$ cat src/rtl/fifo_stream_reader.sv
// Pulls words from a registered-flag FIFO and presents them as a valid/ready stream.
// Latency: 3 cycles from the IDLE decision to the word sitting at the head of the output buffer.
// Backpressure: m_ready low fills the 2-entry buffer, and then no further FIFO read is issued.

module sync_fifo #(
    parameter int WIDTH = 8,
    parameter int DEPTH = 2,
    parameter int CNT_W = $clog2(DEPTH + 1),
    parameter int PTR_W = (DEPTH > 1) ? $clog2(DEPTH) : 1
) (
    input  logic             clk,
    input  logic             rst_n,
    input  logic             push_vld,
    input  logic [WIDTH-1:0] push_dat,
    input  logic             pop_rdy,
    output logic             pop_vld,
    output logic [WIDTH-1:0] pop_dat,
    output logic [CNT_W-1:0] count
);

    logic [WIDTH-1:0] mem_q [DEPTH];
    logic [WIDTH-1:0] mem_d [DEPTH];
    logic [PTR_W-1:0] wr_ptr_q, wr_ptr_d;
    logic [PTR_W-1:0] rd_ptr_q, rd_ptr_d;
    logic [CNT_W-1:0] cnt_q, cnt_d;
    logic             do_push;
    logic             do_pop;

    function automatic logic [PTR_W-1:0] ptr_next(input logic [PTR_W-1:0] p);
        return (p == PTR_W'(DEPTH - 1)) ? '0 : p + PTR_W'(1);
    endfunction

    // A push into a full FIFO is still accepted when the head leaves on the same edge.
    always_comb begin
        do_pop  = pop_rdy && (cnt_q != '0);
        do_push = push_vld && ((cnt_q != CNT_W'(DEPTH)) || do_pop);

        mem_d    = mem_q;
        wr_ptr_d = wr_ptr_q;
        rd_ptr_d = rd_ptr_q;
        cnt_d    = cnt_q;

        if (do_push) begin
            mem_d[wr_ptr_q] = push_dat;
            wr_ptr_d        = ptr_next(wr_ptr_q);
        end
        if (do_pop) begin
            rd_ptr_d = ptr_next(rd_ptr_q);
        end
        if (do_push && !do_pop) begin
            cnt_d = cnt_q + CNT_W'(1);
        end else if (do_pop && !do_push) begin
            cnt_d = cnt_q - CNT_W'(1);
        end
    end

    always_ff @(posedge clk or negedge rst_n) begin
        if (!rst_n) begin
            for (int i = 0; i < DEPTH; i++) begin
                mem_q[i] <= '0;
            end
            wr_ptr_q <= '0;
            rd_ptr_q <= '0;
            cnt_q    <= '0;
        end else begin
            mem_q    <= mem_d;
            wr_ptr_q <= wr_ptr_d;
            rd_ptr_q <= rd_ptr_d;
            cnt_q    <= cnt_d;
        end
    end

    // Stale entries stay in the array after a pop, so the head is gated to zero when empty.
    assign pop_vld = (cnt_q != '0);
    assign pop_dat = pop_vld ? mem_q[rd_ptr_q] : '0;
    assign count   = cnt_q;

endmodule

module fifo_stream_reader #(
    parameter int          DATA_WIDTH   = 8,
    parameter logic [15:0] WORD_CNT_RST = 16'h0000
) (
    input  logic                  rd_clk,
    input  logic                  rst_n,
    input  logic                  enable,
    input  logic                  buf_empty,
    input  logic [DATA_WIDTH-1:0] buf_out,
    output logic                  rd_en,
    output logic [DATA_WIDTH-1:0] m_data,
    output logic                  m_valid,
    input  logic                  m_ready,
    output logic [15:0]           word_cnt,
    output logic                  busy
);

    typedef enum logic [1:0] {
        IDLE = 2'd0,
        REQ  = 2'd1,
        CAPT = 2'd2
    } state_e;

    state_e      state_q, state_d;
    logic        rd_en_q, rd_en_d;
    logic        busy_q, busy_d;
    logic [15:0] word_cnt_q, word_cnt_d;
    logic [1:0]  occ;
    logic        cap_vld;
    logic        pop_hs;

    // Only one read is ever in flight, and a new one starts only once the previous
    // word has been captured, so the buffer cannot overflow.
    always_comb begin
        state_d = state_q;
        unique case (state_q)
            IDLE: begin
                if (enable && !buf_empty && (occ < 2'd2)) begin
                    state_d = REQ;
                end
            end
            REQ:     state_d = CAPT;
            CAPT:    state_d = IDLE;
            default: state_d = IDLE;
        endcase

        rd_en_d    = (state_d == REQ);
        busy_d     = (state_d != IDLE);
        word_cnt_d = pop_hs ? word_cnt_q + 16'd1 : word_cnt_q;
    end

    always_ff @(posedge rd_clk or negedge rst_n) begin
        if (!rst_n) begin
            state_q    <= IDLE;
            rd_en_q    <= 1'b0;
            busy_q     <= 1'b0;
            word_cnt_q <= WORD_CNT_RST;
        end else begin
            state_q    <= state_d;
            rd_en_q    <= rd_en_d;
            busy_q     <= busy_d;
            word_cnt_q <= word_cnt_d;
        end
    end

    // buf_out is valid during CAPT, so the capture happens on the edge leaving CAPT.
    assign cap_vld = (state_q == CAPT);
    assign pop_hs  = m_valid && m_ready;

    sync_fifo #(
        .WIDTH (DATA_WIDTH),
        .DEPTH (2)
    ) u_out_buf (
        .clk      (rd_clk),
        .rst_n    (rst_n),
        .push_vld (cap_vld),
        .push_dat (buf_out),
        .pop_rdy  (m_ready),
        .pop_vld  (m_valid),
        .pop_dat  (m_data),
        .count    (occ)
    );

    assign rd_en    = rd_en_q;
    assign busy     = busy_q;
    assign word_cnt = word_cnt_q;

endmodule

$ cat config.mk
export PLATFORM = asap7
export DESIGN_NAME = fifo_stream_reader
export DESIGN_NICKNAME = d
export VERILOG_FILES = /design/src/rtl/fifo_stream_reader.sv
export SDC_FILE = /design/constraint.sdc
export NUM_CORES = 1
export LEC_CHECK = 0
export BUFFER_PORTS_ARGS = -buffer_cell BUFx2_ASAP7_75t_R
export CAP_MARGIN = 20
export CORE_ASPECT_RATIO = 0.7
export CORE_MARGIN = 0.5
export CORE_UTILIZATION = 50
export CORNER = BC
export CTS_CLUSTER_DIAMETER = 30
export DETAILED_ROUTE_END_ITERATION = 8
export HOLD_SLACK_MARGIN = 15.0
export PLACE_DENSITY = 0.76
export RECOVER_POWER = 25
export SETUP_SLACK_MARGIN = 10.0
export SYNTH_ARGS = -nofsm -noshare
export SYNTH_HDL_FRONTEND = slang
export SYNTH_SLANG_ARGS = --single-unit
$ cat constraint.sdc
# times in ps, capacitances in fF
create_clock -name rd_clk -period 178 [get_ports rd_clk]
set_input_delay 8.9 -clock rd_clk [delete_from_list [all_inputs] [get_ports rd_clk]]
set_output_delay 8.9 -clock rd_clk [all_outputs]
set_load 1 [all_outputs]
==> impl_metrics.csv, run 1 <==
group,metric,value,unit
floorplan,core-area,55.33,µm²
hold_path,hold_class,"primary input to flop",
global_route,overflow,0,
timing,fin_crit,175.6,ps
place,port_buffers,39,
drt,drt-initial-drc-count,38,
synth,synth-simple-area-share,0.1740,
synth,synth_area_per_cell,0.1518,µm²
drt,route.detailed.drc,0,
synth,synth_top_area_cell,"DFFASRHQNx1",
synth,ys_types,24,
timing,slew-limit-headroom,0.6091,
worst_setup_path,reg2reg_depth,4,
global_route,grt_max_degree,40,
worst_setup_path,worstPathCellList,"OR4x1, OR3x2, OR3x1, XNOR2x2",
drt,detail_route.first_pass.iterations,3,
global_route,grt_pass1_vias,2011,
synth,ys_ff_latch,39,
drt,m2_length,202,µm
timing,tightestPinTransition,125.1,ps
worst_setup_path,arrival,201,ps
floorplan,die_height,7.287,µm
flow_run,cap_violations,0,
floorplan,start_util,0.5104,
global_route,grt_usage,0.09909,
finish,fillCellCount,283,
hold_path,hold_depth,5,
drt,wl_m3,259,µm
drt,vias_per_cell,5.933,
synth,synth_seq_area_share,0.5235,
timing,finClkSkew,3.292,ps
synth,yosysWarningCount,1,
place,dp_hpwl,368.3,µm
place,dpl.cell_count,317,
drt,drtAntennaViolNets,0,
cts,insertion_delay,38,ps
timing,finalCritPeriodShare,0.9863,
finish,drive_gt1_frac,0.4462,
cts,clk_path_buf_depth,2,
finish,final_cells,371,
drt,num_vias,2201,
power,leakage,20.50,nW
worst_setup_path,cp_max_fo,6,
floorplan,die_x,9.982,µm
timing,rsz0062_at_grt,"true",
worst_setup_path,path_class,"flop to flop",
worst_setup_path,crit_path_max_incr_delay,48,ps
floorplan,rows,23,
finish,final_nets,337,
finish,syn2layout_area_growth,40.48,%
cts,htree_num_levels,2,
cts,cts_tree,"done",
cts,root_buffer,"BUFx2",
timing,slew_viol_final,0,
synth,synth_area_leaders,"DFFASRHQNx1, XNOR2x2, AO21x1",
power,ir_worst_vdd,16.66,mV
status,status,"finished, final reports clean",
place,routabilityCongestion,0.5545,
worst_setup_path,crit_path_start_kind,"flop",
cts,path_clk_slew,26,ps
worst_setup_path,crit_family,"simple AND/OR/NAND/NOR gates",
worst_setup_path,cp_num_cells,4,
timing,finalSetupViolCount,0,
synth,synth_xor_area_frac,0.09809,
cts,numCtsBuffers,5,
synth,synthCells,186,
drt,top_layer_used,"M5",
finish,diodes,0,
power,power,0.001606,W
floorplan,die_area,72.74,µm²
synth,yosysTopAreaCellShare,0.5235,
synth,netlist_area,28.24,µm²
drt,routedWlPerCell,1.456,µm
worst_setup_path,critPathCaptureType,"flop",
synth,yosys.area_share.adder,0,
synth,synth_comb_area_leader,"simple AND/OR/NAND/NOR gates",
floorplan,io_pins,40,
global_route,grt_pass1_wl,894,µm
worst_setup_path,cp.required,203,ps
drt,m4WireLength,62,µm
drt,routed_wl,540,µm
worst_setup_path,crit_path_top_delay_cell,"DFFASRHQNx1",
timing,max_clock_freq,5.696,GHz
worst_setup_path,path_buf_inv,0,
power,power_density,40480,nW/µm²
cts,clock_sinks,39,
synth,synth_compound_gate_area_share,0.1373,
timing,hold_viol,0,
[stage by stage]
| stage | worst slack, ps | hold WS [ps] | area (µm²) | TNS [ps] | util |
|---|---|---|---|---|---|
| 6_report | 2.440 | 17.77 | 39.67 | 0 | 0.7170 |
| 3_3_place_gp | 5.241 | 24.96 | 34.96 | 0 | 0.6319 |
| 5_1_grt | -0.1037 | 17.15 | 39.67 | -0.1037 | 0.7170 |
| 4_1_cts | 3.669 | 16.60 | 39.50 | 0 | 0.7138 |
| 3_5_place_dp | 3.273 | 25.05 | 34.96 | 0 | 0.6319 |
| 2_1_floorplan | 5.654 | -8.004 | 30.27 | 0 | - |
[cells in the final DEF, fill, tap and decap left out]
| cell type | n |
|---|---|
| OR4x1 | 5 |
| AND5x1 | 1 |
| INVx5 | 1 |
| INVx4 | 1 |
| XOR2x2 | 1 |
| AO21x1 | 19 |
| XNOR2x1 | 3 |
| OR3x1 | 9 |
| OA211x2 | 10 |
| INVx1 | 32 |
| OAI21x1 | 1 |
| OR3x4 | 1 |
| AND2x4 | 1 |
| AND3x1 | 10 |
| OR2x2 | 4 |
| BUFx2 | 71 |
| NAND2x1 | 10 |
| AND2x2 | 4 |
| DFFASRHQNx1 | 39 |
| BUFx8 | 2 |
| BUFx6f | 3 |
| XNOR2x2 | 13 |
| AOI21x1 | 8 |
| OR5x1 | 4 |
| OR3x2 | 2 |
| NAND2x2 | 1 |
| TIEHIx1 | 39 |
| NOR2x2 | 1 |
| BUFx3 | 29 |
[state kept, by name, summed over array words and instances, names as in the netlist]
register            count
rd_en                   1
word_cnt               16
state_q                 1
u_out_buf.rd_ptr_q      1
u_out_buf.mem_q        16
u_out_buf.wr_ptr_q      1
u_out_buf.count         2
busy                    1
[timing repair]
| item | 4_1_cts | 5_1_grt |
|---|---|---|
| hold buffers | 34 | 0 |
| setup buffers | 11 | 0 |
| setup endpoints to repair | 19 | 35 |
| pin swaps | 5 | 6 |
| hold endpoints to repair | 61 | 0 |
| cloned | 1 | 0 |
| gates resized for setup | 13 | 6 |
[worst reg2reg max path, stage delays in order (launching register included)]
cell and delay, ps:
DFFASRHQNx1 48, OR4x1 33, OR3x2 34, OR3x1 26, XNOR2x2 22
[power by group]
| part | internal (W) | leakage [nW] | switching (W) | total [W] |
|---|---|---|---|---|
| Clock | 0.0000954 | 0.565 | 0.000104 | 0.000199 |
| Combinational | 0.000455 | 15.4 | 0.000360 | 0.000815 |
| Sequential | 0.000500 | 4.53 | 0.0000923 | 0.000592 |
[final cells by class]
| class | count | area [µm²] | share of cell area |
|---|---|---|---|
| clock buffers | 8 | 0.7873 | 0.01985 |
| inverters | 33 | 1.502 | 0.03785 |
| multi-input cells | 108 | 11.75 | 0.2962 |
| flip-flops and latches | 39 | 14.78 | 0.3727 |
| well taps | 46 | 1.341 | 0.03381 |
| tie cells | 39 | 1.706 | 0.04300 |
| repair buffers | 97 | 7.713 | 0.1944 |
| repair inverters | 1 | 0.08748 | 0.002205 |
[synthesized netlist by cell type (all sizes together)]
cell	count
OR3	12
AND2	5
OA211	10
XNOR2	16
INV	33
DFFASRHQN	39
TIEHI	1
AOI21	8
AND3	10
OR4	5
AND5	1
NAND2	11
OAI21	1
BUF	5
OR2	4
XOR2	1
AO21	19
OR5	4
NOR2	1
[per-layer routing]
metal / global-route usage / up-vias
M7: 0 / -
M6: 0 / 0
M5: 0.02859 / 0
M4: 0.02311 / 30
M3: 0.1953 / 162
M2: 0.2401 / 1163
M1: - / 846
[logic make-up after synthesis]
logic type | count (synthesis)
AOI/OAI and AO/OA | 38
xor gates and xnor gates | 17
buffers and inverters | 38
DFF | 39
and+or+nand+nor | 53
other | 1
[worst paths after layout]
check                              from                  to  slack [ps]
hold reg to reg            word_cnt[15]        word_cnt[15]          43
hold / removal               buf_out[1]  u_out_buf.mem_q[9]          18
max in group asynchronous         rst_n         word_cnt[8]         127
setup / recovery            word_cnt[1]         word_cnt[8]           2
min in group asynchronous         rst_n  u_out_buf.mem_q[2]          23
setup reg to reg            word_cnt[1]         word_cnt[8]           2
No activity file was read; power rests on OpenSTA's default activity.
==> inputs of run 2 (changes only) <==
Settings changed: ABC_AREA from default to 1, CORE_UTILIZATION 50 to 51.
Clock period 178 ps to 140 ps, I/O delays scaled along.
==> run 2 against run 1 <==
Against the previous run:
- clock power increased by 30%
- non-clock buffer count up 50
- sequential share of layout area fell by 7.2 points
- cell area up 24%
- worst setup slack worse by 45 ps
- global-route usage is 0.85 points higher
- sequential cell count stayed put
- sequential power rose by 35%
- area after synthesis grew 12%
- core utilization rose by 9.7 points
- routed wire length is 23% higher
- clock-buffer cell count stayed put
- the flow now finishes with violations (setup timing)
==> impl_metrics.csv, run 2 <==
group,metric,value,unit
drt,top_layer_used,"M5",
timing,holdWs,15.95,ps
drt,m2_length,242,µm
timing,finalCritPeriodShare,1.301,
synth,netlist_area,31.54,µm²
worst_setup_path,crit_path_max_incr_delay,50,ps
synth,synth_common_cells,"DFFASRHQNx1, INVx1, NOR2x1, NAND2x1, AO21x1",
drt,routed_wl,665,µm
worst_setup_path,cp.required,133,ps
finish,drive_gt1_frac,0.5526,
finish,ff_latch_area,14.78,µm²
drt,wl_m3,334,µm
synth,yosys_most_used_dff,"DFFASRHQNx1",
cts,htree_num_levels,2,
global_route,grt_usage,0.1076,
power,leakage,29.73,nW
power,ir_worst_vdd,13.72,mV
global_route,grt_pass1_wl,1065,µm
status,failed_checks,"setup timing",
cts,cts_tree,"done",
finish,fillCellCount,274,
hold_path,hold_class,"primary input to async pin",
worst_setup_path,crit_family,"flip-flops",
synth,synth_area_per_cell,0.1427,µm²
worst_setup_path,critPathCaptureType,"primary output",
floorplan,start_util,0.5210,
worst_setup_path,cp_max_fo,9,
worst_setup_path,crit_path_start_kind,"flop",
global_route,grt_max_degree,40,
worst_setup_path,arrival,175,ps
drt,drtAntennaViolNets,0,
power,power,0.002623,W
drt,num_vias,2570,
synth,synth_seq_area_share,0.4688,
status,status,"finished with violations",
synth,synthCells,221,
drt,vias_per_cell,5.624,
global_route,overflow,0,
global_route,grt_pass1_vias,2455,
finish,layout_commonest_cell,"BUFx3",
finish,syn2layout_area_growth,56.17,%
place,dpl.cell_count,382,
timing,slew-limit-headroom,0.5788,
timing,finalSetupViolCount,45,
power,power_density,53250,nW/µm²
drt,drt-initial-drc-count,38,
timing,fin_crit,182.2,ps
timing,finClkSkew,3.410,ps
drt,route.detailed.drc,0,
place,port_buffers,39,
cts,clk_path_buf_depth,2,
cts,numCtsBuffers,5,
place,dp_hpwl,416.3,µm
synth,synth_area_leaders,"DFFASRHQNx1, NOR2x1, NAND2x1",
timing,fin_ws,-42.20,ps
place,routabilityCongestion,0.5447,
timing,hold_viol,0,
synth,yosysTopAreaCellShare,0.4688,
cts,path_clk_slew,26,ps
worst_setup_path,worst_path_most_repeated_cell,"BUFx3",
worst_setup_path,crit_path_top_delay_cell,"DFFASRHQNx1",
floorplan,die_x,10.40,µm
timing,tightestPinTransition,134.8,ps
finish,final_nets,421,
flow_run,cap_violations,0,
finish,diodes,0,
worst_setup_path,worstPathCellList,"BUFx3, NAND2x2, BUFx6f, OA211x2, BUFx3",
synth,synth_most_common_cell,"DFFASRHQNx1",
synth,synth_top_area_cell,"DFFASRHQNx1",
worst_setup_path,path_buf_inv,3,
cts,insertion_delay,39,ps
timing,slew_viol_final,0,
drt,detail_route.first_pass.iterations,3,
drt,m4WireLength,68,µm
synth,ys_ff_latch,39,
drt,routedWlPerCell,1.455,µm
floorplan,rows,24,
cts,clock_sinks,39,
floorplan,die_height,7.579,µm
floorplan,die_area,78.81,µm²
floorplan,core-area,60.54,µm²
finish,multiInputGateArea,15.53,µm²
synth,ys_types,27,
floorplan,io_pins,40,
worst_setup_path,path_class,"flop to primary output",
finish,utilization,0.8136,
cts,root_buffer,"BUFx2",
finish,final_cells,457,
timing,rsz0062_at_grt,"true",
synth,synthArstFlopShare,1.000,
finish,mostFrequentLayoutCells,"BUFx3, BUFx2, DFFASRHQNx1, TIEHIx1",
synth,yosysWarningCount,1,
timing,max_clock_freq,5.489,GHz
-- run 2: cell types whose count changed after synthesis, sizes merged, moves of 10 or more --
cell	before	now
NAND2	11	30
XNOR2	16	0
NOR2	1	42
OR3	12	0
XOR2	1	11
-- run 2: worst paths after layout --
check	to	start	slack, ps	depth (start not counted)
worst max-delay path	m_data[6]	u_out_buf.count[1]	-42	5
worst min-delay path	u_out_buf.mem_q[7]	rst_n	16	4
worst max register to register	u_out_buf.mem_q[15]	u_out_buf.count[1]	-39	8
worst min register to register	u_out_buf.mem_q[2]	u_out_buf.mem_q[2]	54	2
max in group asynchronous	u_out_buf.mem_q[10]	rst_n	91	4
min in group rd_clk	u_out_buf.mem_q[6]	buf_out[6]	16	5
-- run 2: final cells by class --
type / count / share of cell area
Multi-Input combinational cell: 136 / 0.3153
Clock buffer: 8 / 0.01599
Sequential cell: 39 / 0.3002
Tie cell: 39 / 0.03464
Tap cell: 48 / 0.02842
Timing Repair Buffer: 147 / 0.2626
Inverter: 40 / 0.04292
-- run 2: cells by family (layout without fill, tap and decap cells) --
| family | count (synthesis) | count (layout) | share of synthesized area |
|---|---|---|---|
| buffers and inverters | 45 | 195 | 0.07675 |
| AO/OA/AOI/OAI | 36 | 36 | 0.1188 |
| XOR/XNOR | 11 | 11 | 0.05640 |
| AND/OR/NAND/NOR | 89 | 89 | 0.2779 |
| flip-flops | 39 | 39 | 0.4688 |
| other | 1 | 39 | 0.001387 |
-- run 2: routing by layer --
| metal | GRT usage | vias to the layer above |
|---|---|---|
| M3 | 0.2143 | 177 |
| M4 | 0.02898 | 34 |
| M7 | 0 | - |
| M5 | 0.03154 | 0 |
| M2 | 0.2496 | 1348 |
| M1 | - | 1011 |
| M6 | 0 | 0 |
-- run 2: timing repair --
action,4_1_cts,5_1_grt
pin swaps,10,6
endpoints found under the setup margin,60,62
gates cloned,2,0
hold endpoints to repair,59,0
resized for setup,56,20
hold buffers,41,0
setup buffers,21,6
-- run 2: worst reg2reg max path: cells and delay by family, from the launching register on --
family,cells,stage delay (ps)
flops,1,50
buf+inv,3,45
compound gates,2,38
simple gates,3,34
-- run 2: where the power goes --
group,leakage (nW),internal [W],switching (W)
Combinational,24.6,0.000893,0.000670
Clock,0.565,0.000121,0.000137
Sequential,4.55,0.000638,0.000164
-- run 2: stage by stage --
stage | TNS, ps | setup slack (ps) | cell area [µm²]
floorplan | -901.5 | -35.77 | 33.50
global placement | -709.9 | -24.85 | 40.98
detailed placement | -797.6 | -27.75 | 40.98
CTS | -1373 | -39.56 | 48.10
global route | -1742 | -47.22 | 49.25
finish | -1527 | -42.20 | 49.25
==> inputs of run 3 (changes only) <==
Settings changed: CAP_MARGIN 20 to 10, GPL_TIMING_DRIVEN from default to 1, REMOVE_ABC_BUFFERS from default to 1.
==> run 3 against run 2 <==
Against the previous run:
- largest power group unchanged
- worst setup slack worse by 2.1 ps
- first-iteration DRC count up 7.9%
- highest routed layer unchanged
- maximum frequency down 1.1%
- the flow still finishes with violations (setup timing)
==> impl_metrics.csv, run 3 (synthesized netlist as in run 2, its figures left out) <==
group,metric,value,unit
worst_setup_path,path_class,"flop to flop",
drt,vias_per_cell,5.656,
cts,clk_path_buf_depth,2,
worst_setup_path,worstPathCellList,"BUFx3, INVx3, NAND2x1, OAI21x1, NOR2x2, BUFx6f, NOR2x1, AO21x1",
place,routabilityCongestion,0.5277,
timing,fin_crit,184.3,ps
worst_setup_path,rr_startpoint,"u_out_buf.count[1]",
timing,finClkSkew,4.517,ps
floorplan,rows,24,
drt,drtAntennaViolNets,0,
hold_path,hold_class,"primary input to async pin",
drt,route.detailed.drc,0,
floorplan,die_x,10.40,µm
floorplan,die_height,7.579,µm
worst_setup_path,r2r_setup_slack,-44,ps
power,ir_worst_vdd,12.46,mV
finish,drive_gt1_frac,0.5571,
floorplan,core-area,60.54,µm²
cts,root_buffer,"BUFx2",
global_route,overflow,0,
timing,rsz0062_at_grt,"true",
worst_setup_path,crit_path_start_kind,"flop",
cts,clock_sinks,39,
global_route,grt_max_degree,40,
drt,detail_route.first_pass.iterations,4,
timing,slew_viol_final,0,
floorplan,start_util,0.5210,
floorplan,io_pins,40,
timing,fin_ws,-44.31,ps
timing,finalSetupTns,-1600,ps
worst_setup_path,reg2reg_to,"u_out_buf.mem_q[13]",
finish,ff_latch_area,14.78,µm²
cts,cts_tree,"done",
place,dp_hpwl,419.8,µm
timing,finalSetupViolCount,46,
timing,hold_viol,0,
finish,mostFrequentLayoutCells,"BUFx3, BUFx2, DFFASRHQNx1, TIEHIx1",
finish,layout_commonest_cell,"BUFx3",
power,power_density,53470,nW/µm²
worst_setup_path,reg2reg_depth,8,
place,port_buffers,39,
global_route,grt_usage,0.1050,
timing,max_clock_freq,5.426,GHz
flow_run,cap_violations,0,
global_route,grt_pass1_wl,1058,µm
finish,syn2layout_area_growth,59.27,%
worst_setup_path,cp.required,168,ps
finish,diodes,0,
status,failed_checks,"setup timing",
floorplan,die_area,78.81,µm²
drt,routedWlPerCell,1.483,µm
timing,slew-limit-headroom,0.6021,
timing,finalCritPeriodShare,1.317,
worst_setup_path,critPathCaptureType,"flop",
global_route,grt_pass1_vias,2444,
status,status,"finished with violations",
finish,multiInputGateArea,15.48,µm²
worst_setup_path,crit_path_max_incr_delay,57,ps
power,leakage,30.70,nW
worst_setup_path,arrival,213,ps
finish,final_nets,432,
cts,insertion_delay,41,ps
cts,htree_num_levels,2,
cts,path_clk_slew,31,ps
timing,tightestPinTransition,127.3,ps
worst_setup_path,crit_path_top_delay_cell,"DFFASRHQNx1",
drt,routed_wl,694,µm
cts,numCtsBuffers,5,
drt,drt-initial-drc-count,41,
drt,num_vias,2647,
place,pre_cts_ws,-26.41,ps
worst_setup_path,cp_max_fo,8,
finish,fillCellCount,252,
==> run 3: power by group <==
| group | internal [W] | switching, W |
|---|---|---|
| clock | 0.0000617 | 0.000155 |
| combinational | 0.000961 | 0.000700 |
| sequential | 0.000638 | 0.000170 |
| total | 0.00166 | 0.00103 |
==> run 3: how the worst max path moves through the flow <==
stage                     depth (start not counted)  slack [ps]          startpoint             endpoint
after floorplan                                   5         -53  u_out_buf.count[1]         word_cnt[12]
after global placement                            5         -25  u_out_buf.count[1]         word_cnt[12]
after detailed placement                          5         -26  u_out_buf.count[1]         word_cnt[12]
after CTS                                         8         -39  u_out_buf.count[1]   u_out_buf.mem_q[6]
after global routing                              8         -48  u_out_buf.count[1]  u_out_buf.mem_q[12]
final                                             8         -44  u_out_buf.count[1]  u_out_buf.mem_q[13]
==> run 3: layer usage <==
metal	part of all wire	track usage	routed length, µm	vias up
M3	0.51	0.2010	353	146
M5	0.024	0.02936	17	0
M2	0.38	0.2554	264	1442
M7	0	0	0	-
M4	0.085	0.02796	59	28
M6	0	0	0	0
M1	-	-	-	1031
==> run 3: final cells by class <==
class	count	share of cell area
well taps	48	0.02787
clock buffers	5	0.007257
clock inverters	3	0.004644
inverters	40	0.04180
multi-input cells	136	0.3083
repair buffers	158	0.2819
tie cells	39	0.03396
flip-flops and latches	39	0.2943
==> run 3: per-stage QoR <==
stage / cell area, µm² / power, W / std cells / util / hold slack (ps)
global route: 50.23 / 0.002764 / 468 / 0.8297 / 19.35
global placement: 41.03 / 0.002028 / 384 / 0.6777 / 23.32
floorplan: 32.62 / 0.001570 / 254 / - / -9.904
CTS: 48.45 / 0.002542 / 456 / 0.8003 / 15.30
detailed placement: 41.03 / 0.002042 / 384 / 0.6777 / 23.14
finish: 50.23 / 0.002686 / 468 / 0.8297 / 18.90
==> run 3: worst max-delay path: cells and delay by family, from the launching register on <==
| kind | cells | cell delay, ps |
|---|---|---|
| flops | 1 | 57 |
| buf+inv | 3 | 46 |
| compound gates | 2 | 36 |
| simple gates | 3 | 31 |
==> run 3: what timing repair did <==
| action | in CTS | in global routing |
|---|---|---|
| gates cloned | 1 | 0 |
| gates resized for setup | 61 | 14 |
| setup buffers | 21 | 11 |
| setup endpoints to repair | 62 | 63 |
| endpoints found under the hold margin | 61 | 2 |
| pin swaps | 9 | 8 |
| hold buffers | 42 | 1 |
